==> src/rtl/charge_hold_driver.sv <==
// Two-lane bus driver with trireg-style charge retention after release.
// Define CHARGE_DECAY_EN to enable the per-lane decay timer; otherwise HOLD persists.

module charge_hold_lane #(
  parameter int WIDTH        = 16,
  parameter int DRIVE_CYCLES = 2,
  parameter int DECAY_CYCLES = 50
) (
  input  logic             clk,
  input  logic             rst,
  input  logic             accept,
  input  logic [WIDTH-1:0] in_data,
  output logic             drive,
  output logic             known,
  output logic [WIDTH-1:0] data,
  output logic             pulse
);
  localparam int DRW = $clog2(DRIVE_CYCLES) + 1;

  typedef enum logic [1:0] {IDLE, DRIVE, HOLD} state_e;

  state_e           state_q, state_d;
  logic [DRW-1:0]   drv_cnt_q, drv_cnt_d;
  logic [WIDTH-1:0] data_q, data_d;
  logic             pulse_q, pulse_d;

`ifdef CHARGE_DECAY_EN
  localparam int DKW = $clog2(DECAY_CYCLES) + 1;
  logic [DKW-1:0]   dk_cnt_q, dk_cnt_d;
`endif

  always_comb begin
    state_d   = state_q;
    drv_cnt_d = drv_cnt_q;
    data_d    = data_q;
    pulse_d   = 1'b0;
`ifdef CHARGE_DECAY_EN
    dk_cnt_d  = dk_cnt_q;
`endif
    case (state_q)
      IDLE: ;
      DRIVE: begin
        if (drv_cnt_q == '0) begin
          state_d  = HOLD;
`ifdef CHARGE_DECAY_EN
          dk_cnt_d = DKW'(DECAY_CYCLES - 1);
`endif
        end else begin
          drv_cnt_d = drv_cnt_q - 1'b1;
        end
      end
      HOLD: begin
`ifdef CHARGE_DECAY_EN
        if (dk_cnt_q == '0) begin
          state_d = IDLE;
          data_d  = '0;
          pulse_d = 1'b1;
        end else begin
          dk_cnt_d = dk_cnt_q - 1'b1;
        end
`endif
      end
      default: state_d = IDLE;
    endcase
    // Accept is evaluated last so it beats a coincident decay expiry.
    if (accept) begin
      state_d   = DRIVE;
      drv_cnt_d = DRW'(DRIVE_CYCLES - 1);
      data_d    = in_data;
      pulse_d   = 1'b0;
    end
  end

  always_ff @(posedge clk or posedge rst) begin
    if (rst) begin
      state_q   <= IDLE;
      drv_cnt_q <= '0;
      data_q    <= '0;
      pulse_q   <= 1'b0;
`ifdef CHARGE_DECAY_EN
      dk_cnt_q  <= '0;
`endif
    end else begin
      state_q   <= state_d;
      drv_cnt_q <= drv_cnt_d;
      data_q    <= data_d;
      pulse_q   <= pulse_d;
`ifdef CHARGE_DECAY_EN
      dk_cnt_q  <= dk_cnt_d;
`endif
    end
  end

  assign drive = (state_q == DRIVE);
  assign known = (state_q != IDLE);
  assign data  = data_q;
  assign pulse = pulse_q;
endmodule

module charge_hold_driver #(
  parameter int WIDTH        = 16,
  parameter int DRIVE_CYCLES = 2,
  parameter int DECAY_CYCLES = 50
) (
  input  logic               clk,
  input  logic               rst,
  input  logic               in_valid,
  output logic               in_ready,
  input  logic               in_lane,
  input  logic [WIDTH-1:0]   in_data,
  output logic [2*WIDTH-1:0] bus_data,
  output logic [1:0]         bus_drive,
  output logic [1:0]         bus_known,
  output logic [1:0]         decay_pulse
);
  logic [1:0][WIDTH-1:0] lane_data;
  logic [1:0]            lane_acc;

  assign in_ready = ~bus_drive[in_lane];
  assign bus_data = lane_data;

  for (genvar i = 0; i < 2; i++) begin : g_lane
    assign lane_acc[i] = in_valid && in_ready && (in_lane == 1'(i));
    charge_hold_lane #(
      .WIDTH       (WIDTH),
      .DRIVE_CYCLES(DRIVE_CYCLES),
      .DECAY_CYCLES(DECAY_CYCLES)
    ) u_lane (
      .clk    (clk),
      .rst    (rst),
      .accept (lane_acc[i]),
      .in_data(in_data),
      .drive  (bus_drive[i]),
      .known  (bus_known[i]),
      .data   (lane_data[i]),
      .pulse  (decay_pulse[i])
    );
  end
endmodule

==> config.mk <==
export PLATFORM = ihp-sg13g2
export DESIGN_NAME = charge_hold_driver
export DESIGN_NICKNAME = d
export VERILOG_FILES = /design/src/rtl/charge_hold_driver.sv
export SDC_FILE = /design/constraint.sdc
export NUM_CORES = 1
export LEC_CHECK = 0
export BUFFER_PORTS_ARGS = -buffer_cell sg13g2_buf_2
export CELL_PAD_IN_SITES_DETAIL_PLACEMENT = 0
export CELL_PAD_IN_SITES_GLOBAL_PLACEMENT = 1
export CORE_ASPECT_RATIO = 0.9
export CORE_MARGIN = 20
export CORE_UTILIZATION = 42
export CTS_BUF_LIST = sg13g2_buf_2 sg13g2_buf_4 sg13g2_buf_8
export CTS_CLUSTER_SIZE = 4
export DETAILED_ROUTE_END_ITERATION = 12
export HOLD_SLACK_MARGIN = 0.15
export PLACE_DENSITY = 0.85
export SLEW_MARGIN = 30
export SYNTH_ARGS = -nofsm -noshare
export SYNTH_HDL_FRONTEND = slang
export SYNTH_SLANG_ARGS = --single-unit
==> constraint.sdc <==
create_clock -name clk -period 1.4 [get_ports clk]
set_input_delay 0.14 -clock clk [delete_from_list [all_inputs] [get_ports clk]]
set_output_delay 0.14 -clock clk [all_outputs]
set_load 0.02 [all_outputs]
==> results by group, run 1 <==
Outcome
  – Status: finished, final reports clean

Routing
  – Post-DRT Antenna Nets: 0
  – Total length of routed wires: 5540 microns
  – DR pass1 iterations: 4
  – Drt wl/cell: 27.7 microns
  – Post-DR vias/cell: 5.54
  – Routed wire length on Metal4: 4 microns
  – # DRC: 0
  – DR iter-0 viols: 41
  – Metal3 WL: 2700 microns
  – Routed vias: 1,107
  – Metal2 wire length: 2840 microns

Worst setup path
  – Crit path cell chain: dlygate4sd3_1 > buf_2 > nor2b_1 > nand2_1 > buf_1 > mux2_1
  – CP max stage cell: dlygate4sd3_1
  – Worst path arrival time: 1.32 ns
  – CP top delay family: buffers and inverters
  – CP max FO: 8
  – Worst path required time: 1.50 ns
  – Element type at the critical path end: flip-flop
  – Setup Crit Path Kind: in -> reg
  – Buf/Inv on CP: 3
  – Largest stage delay on the critical path: 0.35 ns
  – CP Launch Type: primary input

Die
  – Die Y: between 100 and 150 microns
  – Num rows: 20
  – N_taps: 0
  – Initial Util: between 40 and 50%
  – Top Ports: 59
  – Die X: approximately 130 microns
  – Die footprint: 0.0154 sq mm
  – Core area: 0.00668 sq mm

Global route
  – Number of global-route vias before repair: between 1,000 and 1,500
  – Aggregate global routing overflow: 0
  – First-pass GRT wire length: 8510 microns
  – Tot GR Track Use: 5.27%
  – Largest net degree at the start of global routing: 9
  – Initial antenna violation count: 0

Yosys
  – Distinct cell type count after synthesis: 22
  – #FFs+latches synth: 40
  – Cell area after synthesis: 0.00296 sq mm
  – Synth top area share: 66.2%
  – Post-synth top flop: dfrbpq_1
  – Area contributors post-synth: dfrbpq_1, mux2_1, mux2_2
  – Sequential cell area fraction in the yosys report: 66.2%
  – Synthesized instance count: 114
  – Most frequent cell after synthesis: dfrbpq_1
  – Synthesized area per cell: 26.0 sq um
  – Yosys warning count: 1
  – Commonest cells in the netlist: dfrbpq_1, mux2_1, mux2_2
  – Leading area contributor after synthesis: dfrbpq_1

Timing
  – Fin crit period: 1.21 ns
  – Clock Skew: roughly 0.0018 ns
  – RSZ-0062 raised after global routing: no
  – Setup WS post-layout: roughly 0.19 ns
  – Final hold vios: 0
  – Tcrit/Tclk final: ~87%
  – Setup Total Neg Slack: 0 ns
  – Worst-Margin Slew: 0.240 ns
  – Max-slew violations: 0
  – Worst hold slack: 0.172 ns
  – Max-slew headroom: 90.4%
  – Fmax: 825 MHz
  – Max-fanout violation count: 0
  – Final setup fails: 0

Cells and area
  – Nets@finish: 222
  – Multi-input logic area: 865 sq um
  – Proportion of layout cells with a drive suffix above 1: roughly two fifths
  – Register area: around 0.0020 sq mm
  – Post-route cell area: 0.00389 sq mm
  – Utilization after layout: 58.3%
  – Area Growth Syn to Fin: 31.5%
  – N_diodes: 0
  – Fillers: around 340
  – Finished Layout Cells: 200

Place
  – Cells after DPL: around 170
  – DPL Wire Length: 4290 microns
  – Placement Setup Slack: 0.322 ns
  – Port bufs: 56
  – Final Wtd Congestion: 0.545
  – Post-DP Area: 0.00347 sq mm

Clocking
  – Clock sink total: 40
  – CTS resizes: 0
  – Skew-Pair Late Insertion Delay: ~0.22 ns
  – CTS tree: built
  – Postcts setup bufs: 0
  – Total CTS buffers: 9
  – Clk root buf: buf_4
  – Clock H-tree levels: 3
  – CTS max path bufs: 2
  – Clock-pin slew of the registers on the worst-case setup and hold paths: approximately 0.04 ns

Power
  – Max VDD drop: 5.79 mV
  – Pwr/cell area: 1050 mW/mm^2
  – Leakage power: 205 nW
  – Total power: between 4 and 5 mW

Flow run
  – Max cap viols: 0

Min path
  – Hold WC Path Type: in -> reg
==> timing repair <==
item,CTS,global route
hold buffers,18,0
setup endpoints to repair,0,0
endpoints found under the hold margin,33,0
==> logic make-up after synthesis <==
family / count (synthesis) / share of synthesized area [%]
mux: 32 / 20.0
buf+inv: 12 / 4.29
flops: 40 / 66.2
simple gates: 20 / 6.44
compound gates: 9 / 2.76
other cells: 1 / 0.245
==> registers in the layout (all words and copies together), names as in the netlist <==
| name | count |
|---|---|
| g_lane.u_lane.state_q | 4 |
| g_lane.u_lane.drv_cnt_q | 4 |
| g_lane.u_lane.data | 32 |
==> cells in the final DEF (no fill, tap or decap), drive strengths merged <==
cell / count
nand2: 3
nor2: 4
dlygate4sd3: 18
nand2b: 5
inv: 3
o21ai: 5
tielo: 2
nor3: 2
buf: 76
or2: 2
nor2b: 2
a21oi: 4
nand3b: 2
dfrbpq: 40
mux2: 32
==> layout make-up <==
cell class / count / share of cell area, %
Clock buffer: 9 / 3.36
Inverter: 3 / 0.559
Multi-Input combinational cell: 61 / 22.2
Sequential cell: 40 / 50.3
Tie cell: 2 / 0.373
Timing Repair Buffer: 85 / 23.1
==> routing by layer <==
metal / track usage [%] / share of wire [%]
Metal5: 0 / 0
Metal4: 0 / 0.072
Metal3: 9.03 / 49
Metal2: 12.4 / 51
==> final timing paths <==
kind	from	end	slack (ns)	depth (start not counted)
min reg2reg	g_lane[0].u_lane.drv_cnt_q[1]	g_lane[0].u_lane.drv_cnt_q[1]	0.30	2
max in group asynchronous	rst	g_lane[1].u_lane.data[15]	0.70	4
max reg2reg	g_lane[0].u_lane.state_q[1]	g_lane[0].u_lane.data[0]	0.34	4
max	in_valid	g_lane[0].u_lane.data[0]	0.19	6
min	in_lane	g_lane[1].u_lane.drv_cnt_q[0]	0.17	3
min in group asynchronous	rst	g_lane[1].u_lane.data[10]	0.28	2
==> where the power goes <==
| group | total (mW) | internal [mW] | switching [mW] |
|---|---|---|---|
| clock | 0.474 | 0.235 | 0.239 |
| combinational | 1.23 | 0.625 | 0.610 |
| sequential | 2.38 | 2.20 | 0.174 |
| total | 4.09 | 3.06 | 1.02 |
==> worst reg2reg max path: stages, from the launching register on <==
cell	delay [ns]
dfrbpq_1	0.19
nand2b_1	0.16
nand2_1	0.14
buf_1	0.24
mux2_1	0.22
(Power assumes the default switching activity.)
==> run 2: changes to the inputs <==
ABC_AREA = 1   (was not set)
CORE_UTILIZATION = 41   (was 42)
==> results by group, run 2 <==
Clocking
  – CTS max path bufs: 2
  – Skew-Pair Late Insertion Delay: 0.22 ns
  – Clock-pin slew of the registers on the worst-case setup and hold paths: 0.04 ns
  – Clk root buf: buf_4
  – Clock sink total: 40
  – Post-CTS Hold Fix Bufs: 16
  – Postcts setup bufs: 0
  – CTS resizes: 0
  – Total CTS buffers: 9
  – CTS tree: built
  – Clock H-tree levels: 3

Global route
  – Tot GR Track Use: 5.94%
  – Initial antenna violation count: 0
  – Number of global-route vias before repair: 1,722
  – Aggregate global routing overflow: 0
  – Largest net degree at the start of global routing: 9
  – First-pass GRT wire length: 10,800 microns

Worst setup path
  – Worst path required time: ~1.3 ns
  – CP Launch Type: flip-flop
  – CP max FO: 8
  – Worst path arrival time: 1.05 ns
  – Flop2flop setup slack: 0.37 ns
  – Element type at the critical path end: primary output
  – FF-to-FF Start: g_lane[1].u_lane.state_q[1]
  – R2r endpoint: g_lane[1].u_lane.data[3]
  – Worst setup endpoint: in_ready
  – Setup Crit Path Kind: reg -> out
  – Path depth of the worst reg2reg path: 6
  – Critical path launch point: g_lane[1].u_lane.state_q[1]

Place
  – Placement Setup Slack: 0.338 ns
  – DPL Wire Length: 5570 microns
  – Cells after DPL: between 200 and 300
  – Port bufs: 56
  – Final Wtd Congestion: a little over 0.5

Power
  – Leakage power: 226 nW
  – Psw: 1.02 mW
  – Combinational Power Share: 28.0%
  – Max VDD drop: 8.30 mV
  – Sw Ratio: 27.2%
  – Int Pwr: 2.73 mW
  – Sequential power share: 59.5%
  – Pwr/cell area: 892 mW/mm^2
  – Clock power share: 12.5%

Cells and area
  – Finished Layout Cells: 285
  – Largest register FFs: 32
  – Most common cell after layout, fill and taps aside: nand2_1
  – N_diodes: 0
  – Area Growth Syn to Fin: 27.3%
  – Commonest non-fill, non-tap cells in the layout: nand2_1, buf_2, dfrbpq_1, nand4_1, buf_1
  – Nets@finish: 307
  – Proportion of layout cells with a drive suffix above 1: 24.9%

Routing
  – Total length of routed wires: 7060 microns
  – Post-DRT Antenna Nets: 0
  – DR pass1 iterations: 4
  – Routed vias: 1,560
  – Drt wl/cell: 24.8 microns
  – Routed wire length on Metal4: 68 microns
  – Metal3 WL: around 3200 microns
  – # DRC: 0
  – Post-DR vias/cell: roughly 5.5
  – Metal2 wire length: 3740 microns
  – DR iter-0 viols: 42

Die
  – Num rows: 21
  – Core area: ~0.0075 sq mm
  – Initial Util: 44.2%
  – Die X: about 130 microns
  – N_taps: 0
  – Top Ports: 59
  – Die footprint: 0.0168 sq mm
  – Die Y: 125 microns

Timing
  – Max-fanout violation count: 0
  – Final setup fails: 0
  – Setup Total Neg Slack: 0 ns
  – Fin crit period: 1.19 ns
  – Setup WS post-layout: 0.211 ns
  – Max-slew headroom: 87.8%
  – Clock Skew: roughly 0.0034 ns
  – Tcrit/Tclk final: 84.9%
  – Max-slew violations: 0
  – Final hold vios: 0
  – Fmax: approximately 840 MHz
  – Worst-Margin Slew: 0.306 ns
  – RSZ-0062 raised after global routing: no

Flow run
  – Max cap viols: 0

Outcome
  – Status: finished, final reports clean

Yosys
  – Most frequent cell after synthesis: nand2_1
  – Commonest cells in the netlist: nand2_1, dfrbpq_1, nand4_1
  – Synth top area share: 59.4%
  – Cell area after synthesis: 0.00330 sq mm
  – #FFs+latches synth: 40
  – Distinct cell type count after synthesis: 17
  – Yosys warning count: 1
  – Synthesized area per cell: 16.8 sq um
  – Post-synth top flop: dfrbpq_1
  – Synthesized instance count: 197
  – Leading area contributor after synthesis: dfrbpq_1
  – Sequential cell area fraction in the yosys report: between 50% and 60%
  – Area contributors post-synth: dfrbpq_1, nand2_1, nand4_1

Min path
  – Hold WC Path Type: in -> reg
run 2: power groups by stage:
stage          combinational (mW)  clock (mW)  sequential, mW
6_report                     1.05       0.467            2.23
3_3_place_gp                 1.03           0            2.25
3_5_place_dp                 1.05           0            2.25
4_1_cts                      1.08       0.481            2.24
5_1_grt                      1.17       0.521            2.26
2_1_floorplan               0.464           0            2.41
run 2: per-stage QoR:
| stage | hold WS, ns | cell area [sq um] | total power, mW | util [%] |
|---|---|---|---|---|
| floorplan | 0.249 | 3310 | 2.87 | - |
| global placement | 0.275 | 3810 | 3.28 | 51.0 |
| detailed placement | 0.280 | 3810 | 3.30 | 51.0 |
| CTS | 0.156 | 4200 | 3.79 | 56.3 |
| global route | 0.161 | 4200 | 3.95 | 56.3 |
| finish | 0.168 | 4200 | 3.75 | 56.3 |
run 2: worst min-delay path by stage:
stage                              from  slack, ns                         to  depth (start not counted)
2_1_floorplan               in_data[10]       0.25  g_lane[0].u_lane.data[10]                          2
3_3_place_gp   g_lane[0].u_lane.data[9]       0.27   g_lane[0].u_lane.data[9]                          2
3_5_place_dp   g_lane[0].u_lane.data[5]       0.28   g_lane[0].u_lane.data[5]                          2
4_1_cts                         in_lane       0.16   g_lane[1].u_lane.data[2]                          3
5_1_grt                         in_lane       0.16   g_lane[1].u_lane.data[2]                          3
6_report                        in_lane       0.17   g_lane[1].u_lane.data[2]                          3
run 2: layout make-up:
type	instances	area, sq um
Fill cell	431	3270
Sequential cell	40	1960
Multi-Input combinational cell	128	1080
Timing Repair Buffer	98	969
Clock buffer	9	131
Inverter	8	50.8
Tie cell	2	14.5
run 2: worst max-delay path: stages (launching register included):
cell      delay (ns)
dfrbpq_1        0.18
inv_1           0.05
nand2_1         0.18
buf_1           0.18
nand2_1         0.06
o21ai_1         0.07
buf_2           0.11
run 2: kinds of logic after synthesis:
group           count (synthesis)  synth area share [%]
compound gates                  5                  1.37
buf+inv                        28                  7.75
flops                          40                  59.4
other cells                     1                 0.220
simple gates                  123                  31.3
run 2: metal layers:
layer	track usage, %	vias to the layer above	share of wire (%)
Metal5	0	-	0
Metal1	-	857	-
Metal4	0	0	0.96
Metal2	14.3	686	53
Metal3	9.96	17	46
==> run 3: changes to the inputs <==
clock period = 1.2 ns   (was 1.4 ns; I/O delays follow)
==> results by group, run 3 (synthesis gave the netlist of run 2 again) <==
Timing
  – Setup Total Neg Slack: 0 ns
  – Final setup fails: 0
  – RSZ-0062 raised after global routing: no
  – Fmax: 882 MHz
  – Max-slew headroom: 90.8%
  – Clock Skew: about 0.0028 ns
  – Final hold vios: 0
  – Worst-Margin Slew: 0.231 ns
  – Fin crit period: 1.13 ns
  – Setup WS post-layout: ~0.066 ns
  – Max-fanout violation count: 0
  – Max-slew violations: 0
  – Tcrit/Tclk final: roughly 94%

Routing
  – Post-DR vias/cell: 5.56
  – # DRC: 0
  – Metal3 WL: 3450 microns
  – Total length of routed wires: roughly 7300 microns
  – Metal2 wire length: approximately 3700 microns
  – Post-DRT Antenna Nets: 0
  – Drt wl/cell: between 20 and 25 microns
  – Routed wire length on Metal4: 136 microns
  – Routed vias: 1,628
  – DR pass1 iterations: 4
  – DR iter-0 viols: 77

Clocking
  – Clock-pin slew of the registers on the worst-case setup and hold paths: roughly 0.04 ns
  – Skew-Pair Late Insertion Delay: 0.22 ns
  – CTS max path bufs: 2
  – Clk root buf: buf_4
  – CTS tree: built
  – Clock H-tree levels: 3
  – Clock sink total: 40
  – Total CTS buffers: 9

Die
  – Die footprint: 0.0168 sq mm
  – Die Y: ~130 microns
  – Initial Util: 44.2%
  – N_taps: 0
  – Num rows: 21
  – Top Ports: 59
  – Core area: roughly 0.0075 sq mm
  – Die X: ~130 microns

Worst setup path
  – FF-to-FF Start: g_lane[1].u_lane.state_q[1]
  – Path depth of the worst reg2reg path: 6
  – CP max FO: 6
  – Buf/Inv on CP: 3
  – CP Launch Type: flip-flop
  – Logic depth of the worst path, buffers included: 6
  – Element type at the critical path end: flip-flop
  – Critical path launch point: g_lane[1].u_lane.state_q[1]
  – Worst path arrival time: 1.24 ns
  – Largest stage delay on the critical path: 0.42 ns
  – Crit path cell chain: inv_1 > nand2_2 > buf_1 > nand4_1 > dlygate4sd3_1 > nand2_1
  – Worst path required time: 1.31 ns
  – CP top delay family: buffers and inverters
  – CP max stage cell: dlygate4sd3_1
  – Setup Crit Path Kind: reg -> reg

Min path
  – Hold WC Path Type: in -> async

Global route
  – Aggregate global routing overflow: 0
  – Initial antenna violation count: 0
  – Tot GR Track Use: around 6.1%
  – First-pass GRT wire length: approximately 11,000 microns
  – Largest net degree at the start of global routing: 9
  – Number of global-route vias before repair: around 1,700

Place
  – DPL Wire Length: 5490 microns
  – Cells after DPL: ~260
  – Placement Setup Slack: 0.196 ns
  – Post-DP Area: 0.00381 sq mm
  – Port bufs: 56
  – Final Wtd Congestion: 0.514

Cells and area
  – Area Growth Syn to Fin: 30.7%
  – Proportion of layout cells with a drive suffix above 1: 25.3%
  – Nets@finish: about 320
  – Most common cell after layout, fill and taps aside: nand2_1
  – Post-route cell area: between 0.004 and 0.005 sq mm
  – Finished Layout Cells: between 200 and 300
  – Fillers: 422
  – N_diodes: 0
  – Commonest non-fill, non-tap cells in the layout: nand2_1, buf_2, dfrbpq_1, nand4_1, buf_1
  – Largest register FFs: 32

Power
  – Pwr/cell area: a little over 1000 mW/mm^2
  – Leakage power: 221 nW
  – Max VDD drop: 7.72 mV
  – Total power: 4.41 mW

Outcome
  – Status: finished, final reports clean

Flow run
  – Max cap viols: 0
-- run 3: changes by cell type in the layout (fill, tap and decap cells not counted), sizes merged --
| cell | previous run | this run |
|---|---|---|
| buf | 91 | 94 |
| dlygate4sd3 | 16 | 21 |
-- run 3: routing by layer --
metal   GRT usage [%]  up-vias  part of all wire, %
Metal3           10.3       31                   47
Metal1              -      875                    -
Metal2           14.5      722                   51
Metal5              0        -                    0
Metal4              0        0                  1.9
-- run 3: per-stage QoR --
step	utilization, %	hold WS, ns
after floorplan	-	0.229
after global placement	51.0	0.276
after detailed placement	51.0	0.279
after CTS	57.4	0.175
after global routing	57.8	0.178
final	57.8	0.178
-- run 3: cell type report --
type	instances	area, sq um	share of cell area (%)
flip-flops and latches	40	1960	45.4
inverters	8	50.8	1.18
clock buffers	9	131	3.03
multi-input cells	128	1080	25.1
tie cells	2	14.5	0.337
repair buffers	106	1080	24.9
-- run 3: repair_timing --
item                                    in CTS  in global routing
endpoints found under the hold margin       32                  0
gates resized for setup                      0                  2
hold buffers                                21                  0
setup buffers                                0                  2
endpoints found under the setup margin       0                 16
-- run 3: worst paths after layout --
kind                                             end  slack, ns
setup / recovery            g_lane[1].u_lane.data[6]       0.07
hold / removal              g_lane[1].u_lane.data[9]       0.18
setup reg to reg            g_lane[1].u_lane.data[6]       0.07
hold reg to reg            g_lane[1].u_lane.data[15]       0.29
max in group asynchronous   g_lane[0].u_lane.data[3]       0.66
min in group clk           g_lane[1].u_lane.data[15]       0.29
-- run 3: where the power goes --
group	switching (mW)	total [mW]	internal, mW
registers	0.172	2.61	2.44
clock network	0.273	0.547	0.274
logic	0.757	1.25	0.494
